This design was run with a modified .lib file in place of the original IHP SG13G2 PDK's. Gate delays, capacitances and power were changed (see the excerpt below), so these are not the results of the original IHP SG13G2. The PDK's .lef, .gds and wire RC files are unchanged.

$ cat src/rtl/ula.sv
// ULA: 8-bit add/subtract unit of the nRisc datapath.
// Result is registered; Zero is decoded from the registered result.
module ula (
    input  logic [7:0] bReg,
    input  logic [7:0] mux,
    output logic       Zero,
    output logic [7:0] out,
    input  logic       OpULA,
    input  logic       clock,
    input  logic       reset
);

    logic [7:0] operand_b;
    logic [7:0] carry_in;
    logic [7:0] out_d;
    logic [7:0] out_q;

    // Subtract is done as bReg + ~mux + 1; the final carry/borrow is dropped.
    always_comb begin
        // NOTE: every signal gets a default first so no path leaves it unassigned (no latch).
        operand_b = mux;
        carry_in  = 8'h00;
        if (OpULA == 1'b1) begin
            operand_b = ~mux;
            carry_in  = 8'h01;
        end
        out_d = bReg + operand_b + carry_in;
    end

    always_ff @(posedge clock or posedge reset) begin
        if (reset) begin
            out_q <= 8'h00;
        end else begin
            // NOTE: non-blocking so every register samples pre-edge values.
            out_q <= out_d;
        end
    end

    assign out  = out_q;
    assign Zero = (out_q == 8'h00);

endmodule

$ cat config.mk
export PLATFORM = ihp-sg13g2
export DESIGN_NAME = ula
export DESIGN_NICKNAME = d
export VERILOG_FILES = /design/src/rtl/ula.sv
export SDC_FILE = /design/constraint.sdc
export NUM_CORES = 1
export LEC_CHECK = 0
export BUFFER_PORTS_ARGS = -buffer_cell sg13g2_buf_4
export CORE_AREA = 18 18 81 84
export DETAILED_ROUTE_END_ITERATION = 7
export DIE_AREA = 0 0 99 102
export GPL_ROUTABILITY_DRIVEN = 0
export LIB_FILES = /design/modified/sg13g2_stdcell_typ_1p20V_25C.lib
export PLACE_DENSITY_LB_ADDON = 0.05
export SYNTH_ARGS = -nofsm -noshare
export SYNTH_HDL_FRONTEND = slang
export SYNTH_SLANG_ARGS = --single-unit
$ cat constraint.sdc
create_clock -name clock -period 1.3 [get_ports clock]
set_clock_uncertainty 0.2 [all_clocks]
set_input_delay 0.26 -clock clock [delete_from_list [all_inputs] [get_ports clock]]
set_output_delay 0.26 -clock clock [all_outputs]
set_load 0.005 [all_outputs]
$ cat ihp-sg13g2_excerpts/config.mk
# Excerpt of ihp-sg13g2/config.mk
# A value set with ?= is a default, which the design's own settings replace.
export DONT_USE_CELLS += \
sg13g2_lgcp_1 \
sg13g2_sighold \
sg13g2_slgcp_1 \
sg13g2_dfrbp_2
export MIN_ROUTING_LAYER    ?= Metal2
export MAX_ROUTING_LAYER    ?= Metal5
$ cat ihp-sg13g2_excerpts/tech.lef
# Excerpt of ihp-sg13g2/lef/sg13g2_tech.lef
LAYER Metal1
  TYPE ROUTING ;
  DIRECTION HORIZONTAL ;
  PITCH 0.42 ;
  WIDTH 0.16 ;
END Metal1
LAYER Metal2
  TYPE ROUTING ;
  DIRECTION VERTICAL ;
  PITCH 0.48 ;
  WIDTH 0.20 ;
END Metal2
LAYER Metal3
  TYPE ROUTING ;
  DIRECTION HORIZONTAL ;
  PITCH 0.42 ;
  WIDTH 0.20 ;
END Metal3
LAYER Metal4
  TYPE ROUTING ;
  DIRECTION VERTICAL ;
  PITCH 0.48 ;
  WIDTH 0.20 ;
END Metal4
LAYER Metal5
  TYPE ROUTING ;
  DIRECTION HORIZONTAL ;
  PITCH 0.42 ;
  WIDTH 0.20 ;
END Metal5
# Excerpt of ihp-sg13g2/lef/sg13g2_stdcell.lef
SITE CoreSite
  CLASS CORE ;
  SIZE 0.48 BY 3.78 ;
END CoreSite
$ cat ihp-sg13g2_excerpts/setRC.tcl
# Excerpt of ihp-sg13g2/setRC.tcl
# Resistance in kohm and capacitance in pF, per um of wire. Final timing uses extracted values instead.
set_layer_rc -layer Metal2 -resistance 2.53519E-03 -capacitance 1.69121E-04
set_layer_rc -layer Metal3 -resistance 1.54329E-03 -capacitance 1.82832E-04
set_layer_rc -layer Metal4 -resistance 6.31424E-04 -capacitance 1.66454E-04
set_layer_rc -layer Metal5 -resistance 6.84051E-04 -capacitance 8.57431E-05
set_wire_rc -signal -resistance 2.07259E-03 -capacitance 1.73072E-04
set_wire_rc -clock -resistance 2.48603E-03 -capacitance 1.44812E-04
$ cat ihp-sg13g2_excerpts/modified/cells.lib
/* modified .lib: these are not the original PDK's values */
/* An excerpt, not the whole library; the values are the modified ones that the flow read. Cells:
   for some kinds of gate, the type with the most instances after synthesis (run 1). Some cells of
   the worst setup path after synthesis (run 1) are included. Some of that path's arcs have their
   delay table, with only the index points near the path's slews and loads. Of an arc's conditions,
   only those that set its delay on the path are kept. The other tables are samples, cut to their
   first index points. Everything else is left out. */
/* /design/modified/sg13g2_stdcell_typ_1p20V_25C.lib (modified) */
library (sg13g2_stdcell_typ_1p20V_25C) {
  delay_model : table_lookup;
  capacitive_load_unit (1,pf);
  leakage_power_unit : "1pW";
  time_unit : "1ns";
  voltage_unit : "1V";
  nom_voltage : 1.2;
  power_lut_template (POWER_7x7ds1) {
    variable_1 : input_transition_time;
    variable_2 : total_output_net_capacitance;
  }
  lu_table_template (TIMING_DELAY_7x7ds1) {
    variable_1 : input_net_transition;
    variable_2 : total_output_net_capacitance;
  }
  power_lut_template (passive_POWER_7x1ds1) {
    variable_1 : input_transition_time;
  }
  cell (sg13g2_a21oi_1) {
    area : 9.072;
    cell_leakage_power : 56.0937;
    pin (Y) {
      direction : "output";
      function : "!((A1*A2)+B1)";
      max_capacitance : 0.3;
      internal_power () {
        related_pin : "B1";
        rise_power (POWER_7x7ds1) {
          index_1 ("0.0186, 0.0966");
          index_2 ("0.001, 0.0234, 0.039");
          values ( \
            "0.00313079, 0.00375545, 0.00369782", \
            "0.0030478, 0.00340801, 0.00347507" \
          );
        }
      }
    }
    pin (A1) {
      direction : "input";
      capacitance : 0.00268239;
      rise_capacitance : 0.00265747;
      fall_capacitance : 0.00270731;
    }
    pin (A2) {
      direction : "input";
      capacitance : 0.00271405;
      rise_capacitance : 0.00275528;
      fall_capacitance : 0.00267281;
    }
    pin (B1) {
      direction : "input";
      capacitance : 0.00256168;
      rise_capacitance : 0.00262443;
      fall_capacitance : 0.00249893;
    }
  }
  cell (sg13g2_a22oi_1) {
    area : 10.8486;
    pin (Y) {
      direction : "output";
      function : "!((A1*A2)+(B1*B2))";
      max_capacitance : 0.3;
      timing () {
        related_pin : "B2";
        timing_sense : negative_unate;
        timing_type : combinational;
        when : "(A1 * !A2)";
        cell_rise (TIMING_DELAY_7x7ds1) {
          index_1 ("0.0186, 0.0966");
          index_2 ("0.001, 0.0234");
          values ( \
            "0.0268822, 0.0997106", \
            "0.0421951, 0.119159" \
          );
        }
      }
    }
    pin (A1) {
      direction : "input";
      capacitance : 0.00276221;
      rise_capacitance : 0.00274171;
      fall_capacitance : 0.00278272;
    }
    pin (A2) {
      direction : "input";
      capacitance : 0.00275516;
      rise_capacitance : 0.00280088;
      fall_capacitance : 0.00270945;
    }
    pin (B1) {
      direction : "input";
      capacitance : 0.0027037;
      rise_capacitance : 0.00282579;
      fall_capacitance : 0.00258162;
    }
    pin (B2) {
      direction : "input";
      capacitance : 0.0026837;
      rise_capacitance : 0.00274012;
      fall_capacitance : 0.00262728;
    }
  }
  cell (sg13g2_and2_1) {
    area : 9.072;
    cell_leakage_power : 71.5572;
    pin (X) {
      direction : "output";
      function : "(A*B)";
      max_capacitance : 0.3;
      timing () {
        related_pin : "A";
        timing_sense : positive_unate;
        timing_type : combinational;
        cell_rise (TIMING_DELAY_7x7ds1) {
          index_1 ("0.0186, 0.0966, 0.174");
          index_2 ("0.001, 0.0234");
          values ( \
            "0.0391155, 0.0796984", \
            "0.0581074, 0.0992645", \
            "0.0705705, 0.112215" \
          );
        }
      }
    }
    pin (A) {
      direction : "input";
      capacitance : 0.00246628;
      rise_capacitance : 0.00246804;
      fall_capacitance : 0.00246452;
    }
    pin (B) {
      direction : "input";
      capacitance : 0.00246004;
      rise_capacitance : 0.00251181;
      fall_capacitance : 0.00240826;
    }
  }
  cell (sg13g2_buf_8) {
    area : 23.5872;
    cell_leakage_power : 436.395;
    pin (X) {
      direction : "output";
      function : "A";
      max_capacitance : 2.4;
      timing () {
        related_pin : "A";
        timing_sense : positive_unate;
        timing_type : combinational;
        cell_fall (TIMING_DELAY_7x7ds1) {
          index_1 ("0.0186, 0.0966, 0.174");
          index_2 ("0.001, 0.1872, 0.312");
          values ( \
            "0.0611496, 0.124726, 0.159373", \
            "0.0971921, 0.161942, 0.196647", \
            "0.121189, 0.188038, 0.222758" \
          );
        }
      }
    }
    pin (A) {
      direction : "input";
      capacitance : 0.00796618;
      rise_capacitance : 0.00809923;
      fall_capacitance : 0.00783313;
    }
  }
  cell (sg13g2_dfrbpq_1) {
    area : 48.9888;
    cell_leakage_power : 306.31;
    pin (Q) {
      direction : "output";
      function : "IQ";
      max_capacitance : 0.3;
      timing () {
        related_pin : "CLK";
        timing_sense : non_unate;
        timing_type : rising_edge;
        cell_rise (TIMING_DELAY_7x7ds1) {
          index_1 ("0.0186, 0.0966, 0.174");
          index_2 ("0.001, 0.0234, 0.039");
          values ( \
            "0.0859716, 0.121856, 0.14568", \
            "0.106636, 0.142836, 0.166724", \
            "0.120754, 0.156888, 0.180769" \
          );
        }
      }
    }
    pin (CLK) {
      direction : "input";
      capacitance : 0.00199417;
      rise_capacitance : 0.00213793;
      fall_capacitance : 0.00182645;
      internal_power () {
        rise_power (passive_POWER_7x1ds1) {
          index_1 ("0.0186, 0.0966, 0.174");
          values ( \
            "0.0153551, 0.0148181, 0.0148548" \
          );
        }
      }
    }
    pin (D) {
      direction : "input";
      capacitance : 0.00102213;
      rise_capacitance : 0.00101486;
      fall_capacitance : 0.0010294;
    }
    pin (RESET_B) {
      direction : "input";
      capacitance : 0.0036624;
      rise_capacitance : 0.00366954;
      fall_capacitance : 0.00365643;
    }
    ff (IQ,IQN) {
      clear : "RESET_B'";
      clocked_on : "CLK";
      next_state : "D";
    }
  }
  cell (sg13g2_inv_1) {
    area : 5.4432;
    cell_leakage_power : 56.0728;
    pin (Y) {
      direction : "output";
      function : "!(A)";
      max_capacitance : 0.3;
      timing () {
        related_pin : "A";
        timing_sense : negative_unate;
        timing_type : combinational;
        cell_rise (TIMING_DELAY_7x7ds1) {
          index_1 ("0.0186, 0.0966");
          index_2 ("0.001, 0.0234");
          values ( \
            "0.0135727, 0.056032", \
            "0.02629, 0.0840701" \
          );
        }
      }
    }
    pin (A) {
      direction : "input";
      capacitance : 0.00197854;
      rise_capacitance : 0.00201425;
      fall_capacitance : 0.00194284;
    }
  }
  cell (sg13g2_mux2_1) {
    area : 18.144;
    cell_leakage_power : 199.535;
    pin (X) {
      direction : "output";
      function : "(!S*A0)+(S*A1)";
      max_capacitance : 0.3;
      timing () {
        related_pin : "A0";
        timing_sense : positive_unate;
        timing_type : combinational;
        cell_rise (TIMING_DELAY_7x7ds1) {
          index_1 ("0.0186, 0.0966");
          index_2 ("0.001, 0.0234, 0.039");
          values ( \
            "0.0427694, 0.0810001, 0.105031", \
            "0.0619949, 0.100406, 0.124489" \
          );
        }
      }
    }
    pin (A0) {
      direction : "input";
      capacitance : 0.00228005;
      rise_capacitance : 0.00231487;
      fall_capacitance : 0.00224523;
    }
    pin (A1) {
      direction : "input";
      capacitance : 0.00236538;
      rise_capacitance : 0.00240006;
      fall_capacitance : 0.0023307;
    }
    pin (S) {
      direction : "input";
      capacitance : 0.00414125;
      rise_capacitance : 0.0041792;
      fall_capacitance : 0.0041033;
    }
  }
  cell (sg13g2_nand2_1) {
    area : 7.2576;
    cell_leakage_power : 61.7467;
    pin (Y) {
      direction : "output";
      function : "!(A*B)";
      max_capacitance : 0.3;
    }
    pin (A) {
      direction : "input";
      capacitance : 0.00277049;
      rise_capacitance : 0.00281053;
      fall_capacitance : 0.00273045;
    }
    pin (B) {
      direction : "input";
      capacitance : 0.002859;
      rise_capacitance : 0.00297219;
      fall_capacitance : 0.00274579;
    }
  }
  cell (sg13g2_nand3_1) {
    area : 9.072;
    pin (Y) {
      direction : "output";
      function : "!(A*B*C)";
      max_capacitance : 0.3;
      timing () {
        related_pin : "C";
        timing_sense : negative_unate;
        timing_type : combinational;
        cell_fall (TIMING_DELAY_7x7ds1) {
          index_1 ("0.0966, 0.174");
          index_2 ("0.001, 0.0234");
          values ( \
            "0.0712879, 0.192436", \
            "0.0859045, 0.215157" \
          );
        }
      }
    }
    pin (A) {
      direction : "input";
      capacitance : 0.00276458;
      rise_capacitance : 0.00279911;
      fall_capacitance : 0.00273005;
    }
    pin (B) {
      direction : "input";
      capacitance : 0.00288911;
      rise_capacitance : 0.00299031;
      fall_capacitance : 0.00278791;
    }
    pin (C) {
      direction : "input";
      capacitance : 0.00286;
      rise_capacitance : 0.00297624;
      fall_capacitance : 0.00274377;
    }
  }
  cell (sg13g2_nor2_1) {
    area : 7.2576;
    cell_leakage_power : 81.265;
    pin (Y) {
      direction : "output";
      function : "!(A+B)";
      max_capacitance : 0.3;
    }
    pin (A) {
      direction : "input";
      capacitance : 0.00209807;
      rise_capacitance : 0.0020784;
      fall_capacitance : 0.00211773;
    }
    pin (B) {
      direction : "input";
      capacitance : 0.00201415;
      rise_capacitance : 0.00206501;
      fall_capacitance : 0.00196328;
    }
  }
  cell (sg13g2_nor4_2) {
    area : 21.7728;
    pin (Y) {
      direction : "output";
      function : "!(A+B+C+D)";
      max_capacitance : 0.6;
      timing () {
        related_pin : "D";
        timing_sense : negative_unate;
        timing_type : combinational;
        cell_rise (TIMING_DELAY_7x7ds1) {
          index_1 ("0.0186, 0.0966, 0.174");
          index_2 ("0.001, 0.0468");
          values ( \
            "0.0541713, 0.295725", \
            "0.0752874, 0.318012", \
            "0.0908367, 0.341767" \
          );
        }
      }
    }
    pin (A) {
      direction : "input";
      capacitance : 0.00397363;
      rise_capacitance : 0.00392772;
      fall_capacitance : 0.00401953;
    }
    pin (B) {
      direction : "input";
      capacitance : 0.00394484;
      rise_capacitance : 0.00393287;
      fall_capacitance : 0.0039568;
    }
    pin (C) {
      direction : "input";
      capacitance : 0.00391372;
      rise_capacitance : 0.0039331;
      fall_capacitance : 0.00389434;
    }
    pin (D) {
      direction : "input";
      capacitance : 0.00381844;
      rise_capacitance : 0.00394589;
      fall_capacitance : 0.00369099;
    }
  }
  cell (sg13g2_o21ai_1) {
    area : 9.072;
    cell_leakage_power : 68.3856;
    pin (Y) {
      direction : "output";
      function : "!((A1+A2)*B1)";
      max_capacitance : 0.3;
      timing () {
        related_pin : "A1";
        timing_sense : negative_unate;
        timing_type : combinational;
        cell_rise (TIMING_DELAY_7x7ds1) {
          index_1 ("0.0186, 0.0966, 0.174");
          index_2 ("0.001, 0.0234, 0.039");
          values ( \
            "0.0588205, 0.196792, 0.291266", \
            "0.0839065, 0.225308, 0.320031", \
            "0.100218, 0.249713, 0.344783" \
          );
        }
      }
    }
    pin (A1) {
      direction : "input";
      capacitance : 0.00249495;
      rise_capacitance : 0.00256349;
      fall_capacitance : 0.0024264;
    }
    pin (A2) {
      direction : "input";
      capacitance : 0.00247204;
      rise_capacitance : 0.00261038;
      fall_capacitance : 0.00233371;
    }
    pin (B1) {
      direction : "input";
      capacitance : 0.00237513;
      rise_capacitance : 0.00244172;
      fall_capacitance : 0.00230853;
    }
  }
  cell (sg13g2_or2_1) {
    area : 9.072;
    cell_leakage_power : 78.1286;
    pin (X) {
      direction : "output";
      function : "(A+B)";
      max_capacitance : 0.3;
      timing () {
        related_pin : "A";
        timing_sense : positive_unate;
        timing_type : combinational;
        cell_rise (TIMING_DELAY_7x7ds1) {
          index_1 ("0.0186, 0.0966");
          index_2 ("0.001, 0.0234, 0.039");
          values ( \
            "0.05073, 0.110107, 0.149197", \
            "0.0841774, 0.144025, 0.183163" \
          );
        }
      }
    }
    pin (A) {
      direction : "input";
      capacitance : 0.00249344;
      rise_capacitance : 0.00248389;
      fall_capacitance : 0.00250297;
    }
    pin (B) {
      direction : "input";
      capacitance : 0.00232009;
      rise_capacitance : 0.00237245;
      fall_capacitance : 0.00226772;
    }
  }
  cell (sg13g2_xnor2_1) {
    area : 14.5152;
    cell_leakage_power : 136.337;
    pin (Y) {
      direction : "output";
      function : "!(A^B)";
      max_capacitance : 0.3;
      timing () {
        related_pin : "A";
        timing_sense : positive_unate;
        timing_type : combinational;
        when : "B";
        cell_fall (TIMING_DELAY_7x7ds1) {
          index_1 ("0.0186, 0.0966");
          index_2 ("0.001, 0.0234");
          values ( \
            "0.0640737, 0.151155", \
            "0.0960606, 0.183325" \
          );
        }
      }
      internal_power () {
        related_pin : "B";
        rise_power (POWER_7x7ds1) {
          index_1 ("0.0186, 0.0966");
          index_2 ("0.001, 0.0234");
          values ( \
            "0.00731829, 0.00728787", \
            "0.00700807, 0.00715311" \
          );
        }
      }
    }
    pin (A) {
      direction : "input";
      capacitance : 0.00387904;
      rise_capacitance : 0.00390194;
      fall_capacitance : 0.00385613;
    }
    pin (B) {
      direction : "input";
      capacitance : 0.00351093;
      rise_capacitance : 0.00352563;
      fall_capacitance : 0.00349624;
    }
  }
}
The following results are with the modified .lib, not the original.
# Use of the excerpt's cells after synthesis (run 1)
# synth_cells_by_type
cell_type	count	area_um2
xnor2_1	14	203.2
dfrbpq_1	8	391.9
nand2_1	8	58.1
a21oi_1	7	63.5
o21ai_1	7	63.5
nand3_1	6	54.4
nor2_1	6	43.5
inv_1	4	21.8
a22oi_1	2	21.7
and2_1	2	18.1
buf_8	1	23.6
nor4_2	1	21.8
mux2_1	1	18.1
or2_1	1	9.1
types not in the excerpt (11)	29	333.8
total	97	1346.2

# Cell delays on the worst setup path before layout (run 1)
# No wires, ideal clock.
# synth_launch
kind	in2reg
port_arrival_ns	0.2600
# synth_arcs
cell_type	arc	edges	in_slew_ns	fanout	load_cap_pF	cell_delay_ns
buf_8	A->X	fall->fall	0.0000	9	0.0232	0.0601
xnor2_1	A->Y	fall->fall	0.0230	1	0.0037	0.0763
nor4_2	D->Y	fall->rise	0.0393	4	0.0112	0.1138
nand3_1	C->Y	rise->fall	0.1354	2	0.0054	0.1033
a22oi_1	B2->Y	fall->rise	0.0694	3	0.0090	0.0637
nand4_1	D->Y	rise->fall	0.0629	1	0.0027	0.0960
nand3_1	C->Y	fall->rise	0.0648	1	0.0039	0.0505
xnor2_1	A->Y	rise->rise	0.0383	1	0.0010	0.0727
# synth_capture
t_arrival_ns	0.8965
t_required_ns	1.0326
setup_slack_ns	0.1361

The following results are with the modified .lib, not the original.
==> impl_metrics.ini, run 1 <==
[run_status]
status = finished, final reports clean

[setup_path]
critPathMaxFanout = 8
critPathSlowestCell = o21ai_1
end_kind = register
crit_family = simple AND/OR/NAND/NOR gates
crit_buf_inv = 1
critPathMaxStageDelay_ns = 0.16
cp_data_arrival_time_ns = 1.05
critical_path_class = primary input to register
cp-start-kind = primary input
worstPathRequired_ns = 1.17
cp.depth = 8
path_common_cell = nand3_1
path_cells = buf_4 > nor2b_1 > o21ai_1 > nand3_1 > a22oi_1 > nand4_1 > nand3_1 > xnor2_1

[drt]
wl_per_cell_um = 20.4
drt_iter0_markers = 29
wl_mm = 2.67
route.detailed.drc = 0
routed_via_density = 5.40
first_pass_iters = 4
detail-route-antenna-nets = 0
via_count = 708

[cells_and_area]
post-route-cell-area_um2 = 1780
syn2layout_area_growth_pct = 32.1
final_nets = 152
largest_reg_flops = 8
n_fill_cell = 266
drive_above_1_share_pct = 25.2
seqCellArea_um2 = 392
diodes = 0
post-route-util_pct = 44.3
multi_input_area_um2 = 900

[pwr]
leakagePower_uw = 0.0794
p_sw_share_pct = 15.2
p_switching_uw = 147
comb_power_share_pct = 29.1
seqPwrFrac_pct = 60.3
power_uw = 967
p_clk_share_pct = 10.6
p_per_area_nw_per_um2 = 544
ir_drop_mv = 1.24
internal_power_uw = 820

[sta]
post-route-period-util_pct = 90.6
layout_setup_ws_ns = 0.123
rsz0062_at_grt = no
drv_slew = 0
finalHoldViolCount = 0
setup_viol = 0
relSlewSlack_pct = 93.0
drv_fanout = 0
min_period_ns = 1.18
fmax_mhz = 849
tightest_slew_ns = 0.176

[placed_design]
dp_hpwl_mm = 2.35
placed_cell_area_um2 = 1750
place_worst_setup_slack_ns = -0.00558
port_buffers = 27

[clock_tree]
cts_setup_buffers = 0
cts-htree-levels = 1
postCtsHoldBufs = 0
clk_pin_slew_worst_paths_ns = 0.03
clk_path_buf_depth = 2
root_buffer = buf_2
cts_resized = 0
clock-sinks = 8
numCtsBuffers = 3
cts_tree = built

[floorplan]
die_h_um = 102
num_rows = 17
taps = 0
core_area_um2 = 4010
fp.dieW_um = 99
io_pins = 28
initial_core_util_pct = 33.6
dieArea_um2 = 10100

[logic_synthesis]
synthCells = 97
seq_area_frac_synth_pct = 29.1
synth-seq-cells = 8
synth_fp_nets = 116
synth_cell_types = 25
ys_warn_count = 1
synth_area_um2 = 1350
synth.avg_cell_area_um2 = 13.9

[min_path]
hold_path.class = primary input to register
whs_path_depth = 2
min-delay-start = bReg[0]
min_to = out[0]

[grt]
antenna_found_initial = 0
overflow = 0
grt_pass1_vias = 717
grt_pass1_wl_mm = 4.20
grt_usage_pct = 3.77
grt_max_degree = 9

[run]
cap_violations = 0
==> worst max-delay path by stage <==
stage / startpoint / endpoint
2_1_floorplan: OpULA / out[7]
3_3_place_gp: OpULA / out[7]
3_5_place_dp: OpULA / out[7]
4_1_cts: OpULA / out[7]
5_1_grt: OpULA / out[7]
6_report: mux[0] / out[7]
==> layout by cell type (no fill, tap or decap) <==
master	synthesis	final
nor2_1	6	6
nand4_1	2	2
a21oi_1	7	7
nand2b_1	5	5
a221oi_1	1	1
nand2_1	8	8
nor3_2	1	1
nor2b_1	4	4
nor3_1	1	1
o21ai_1	7	7
a22oi_1	2	2
xor2_1	7	7
buf_4	0	27
nor4_1	5	5
nand3_1	6	6
nor4_2	1	1
mux2_1	1	1
and3_1	1	1
a21o_1	1	1
inv_1	4	4
and2_1	2	2
xnor2_1	14	14
buf_2	1	4
or2_1	1	1
dfrbpq_1	8	8
buf_1	0	5
==> metal layers <==
layer,global-route usage [%],wire (um)
Metal4,0,34
Metal3,5.02,1040
Metal5,0,0
Metal2,10.6,1590
==> per-stage QoR <==
step           instances  setup TNS (ns)  hold WS [ns]
2_1_floorplan         97               0         0.110
4_1_cts              131               0        0.0399
5_1_grt              131               0        0.0396
6_report             131               0        0.0450
3_5_place_dp         128        -0.00558         0.186
3_3_place_gp         128               0         0.190
==> synth_stat cells (all sizes together) <==
cell type,instances,area [um2]
xnor2,14,203
dfrbpq,8,392
nand2,8,58.1
a21oi,7,63.5
o21ai,7,63.5
xor2,7,102
nand3,6,54.4
nor2,6,43.5
nor4,6,76.2
nand2b,5,45.4
inv,4,21.8
nor2b,4,36.3
a22oi,2,21.7
and2,2,18.1
buf,2,32.7
nand4,2,21.8
nor3,2,25.4
a21o,1,12.7
a221oi,1,14.5
and3,1,12.7
mux2,1,18.1
or2,1,9.07
==> power groups by stage <==
stage	registers (uW)	clock network, uW	logic, uW
2_1_floorplan	587	0	115
3_3_place_gp	587	0	281
3_5_place_dp	587	0	286
4_1_cts	583	105	286
5_1_grt	588	113	310
6_report	583	102	282
==> cell type report <==
class                   count  area share [%]
clock buffers               3            1.53
inverters                   4            1.22
multi-input cells          83            50.6
flip-flops and latches      8            22.0
repair buffers             33            24.6
==> cell families after synthesis <==
group,Yosys count,share of synthesized area [%]
muxes,1,1.35
DFF,8,29.1
AOI/OAI and AO/OA,18,13.1
buffers and inverters,6,4.04
xor gates and xnor gates,21,22.6
and+or+nand+nor,43,29.8
(Power assumes the default switching activity.)
==> inputs of run 2 (changes only) <==
- clock period: 1.3 -> 1.38 ns (I/O delays scaled with it)
The following results are with the modified .lib, not the original.
==> run 2 against run 1 <==
Critical path depth up 1. Sequential cell count unchanged. Die area unchanged. Critical path type unchanged.
==> impl_metrics.ini, run 2 (synthesis results as in run 1) <==
[run_status]
status = finished, final reports clean

[floorplan]
dieArea_um2 = 10100
die_h_um = 102
num_rows = 17
taps = 0
core_area_um2 = 4010
io_pins = 28
initial_core_util_pct = 33.6
fp.dieW_um = 99

[min_path]
hold_path.class = primary input to register

[sta]
fmax_mhz = 849
post-route-period-util_pct = 85.4
setup_viol = 0
drv_slew = 0
drv_fanout = 0
finalHoldViolCount = 0
relSlewSlack_pct = 93.8
min_period_ns = 1.18
tns_ns = 0
tightest_slew_ns = 0.154
rsz0062_at_grt = no

[setup_path]
cp-start-kind = primary input
critical_path_class = primary input to register
cp_data_arrival_time_ns = 1.05
worstPathRequired_ns = 1.25
critPathMaxFanout = 8
end_kind = register

[pwr]
p_clk_share_pct = 10.4
p_sw_share_pct = 14.9
p_switching_uw = 135
internal_power_uw = 772
p_per_area_nw_per_um2 = 512
leakagePower_uw = 0.0805
comb_power_share_pct = 29.0
seqPwrFrac_pct = 60.6
ir_drop_mv = 1.02

[grt]
overflow = 0
grt_usage_pct = 3.67
grt_pass1_wl_mm = 4.23
grt_max_degree = 9
grt_pass1_vias = 756
antenna_found_initial = 0

[clock_tree]
cts_resized = 0
clk_path_buf_depth = 2
clock-sinks = 8
cts-htree-levels = 1
root_buffer = buf_2
numCtsBuffers = 3
clk_pin_slew_worst_paths_ns = 0.03
postCtsHoldBufs = 0
cts_tree = built
cts_setup_buffers = 0

[cells_and_area]
drive_above_1_share_pct = 25.4
final_common_cell = buf_4
mostFrequentLayoutCells = buf_4 (27), xnor2_1 (14), nand2_1 (8), dfrbpq_1 (8)
n_fill_cell = 258
diodes = 0
final_nets = 151
largest_reg_flops = 8
syn2layout_area_growth_pct = 31.5
post-route-cell-area_um2 = 1770

[drt]
wl_mm = 2.57
wl_per_cell_um = 19.8
detail-route-antenna-nets = 0
route.metal3.wl_mm = 1.10
routed_via_density = 5.48
route.detailed.drc = 0
wl_metal2_mm = 1.47
first_pass_iters = 4
dr_wl_metal4_um = 7
drt_iter0_markers = 58
via_count = 713

[placed_design]
dp_hpwl_mm = 2.23
placed_cell_area_um2 = 1740
port_buffers = 27

[run]
cap_violations = 0
-- run 2: changes by cell type in the layout (fill, tap and decap cells not counted), sizes merged --
cell  delta
buf      -1
-- run 2: area by class of cell --
| class | instances | area, um2 | area share [%] |
|---|---|---|---|
| Clock buffer | 3 | 27.2 | 1.54 |
| Sequential cell | 8 | 392 | 22.1 |
| Timing Repair Buffer | 32 | 430 | 24.3 |
| Multi-Input combinational cell | 83 | 900 | 50.8 |
| Inverter | 4 | 21.8 | 1.23 |
-- run 2: power by group through the flow --
stage | logic, uW | clock network, uW | registers [uW]
2_1_floorplan | 108 | 0 | 553
3_3_place_gp | 264 | 0 | 553
3_5_place_dp | 266 | 0 | 554
4_1_cts | 267 | 96.8 | 550
5_1_grt | 288 | 109 | 554
6_report | 263 | 94.6 | 550
-- run 2: worst max-delay path, cell delays in order --
cell	delay [ns]
buf_4	0.07
buf_2	0.11
inv_1	0.07
o21ai_1	0.06
nand3_1	0.12
a22oi_1	0.08
nand4_1	0.10
nand3_1	0.06
xnor2_1	0.08
-- run 2: worst paths after layout --
path | from | to | slack [ns] | depth (start not counted)
setup / recovery | OpULA | out[7] | 0.20 | 9
hold / removal | bReg[0] | out[0] | 0.07 | 2
max in group asynchronous | reset | out[6] | 0.82 | 2
min in group asynchronous | reset | out[0] | 0.14 | 2
-- run 2: per-stage QoR --
stage | instances | util, % | hold WS (ns) | setup slack, ns | power, uW
2_1_floorplan | 97 | - | 0.126 | 0.200 | 661
6_report | 130 | 44.2 | 0.0706 | 0.202 | 907
4_1_cts | 130 | 44.2 | 0.0699 | 0.186 | 914
3_5_place_dp | 127 | 43.5 | 0.211 | 0.0523 | 820
5_1_grt | 130 | 44.2 | 0.0590 | 0.119 | 951
3_3_place_gp | 127 | 43.5 | 0.205 | 0.0523 | 818
-- run 2: metal layers --
metal	share of wire, %	up-vias	GRT usage (%)
Metal2	57	302	9.50
Metal1	-	409	-
Metal3	43	2	5.57
Metal5	0	-	0
Metal4	0.27	0	0
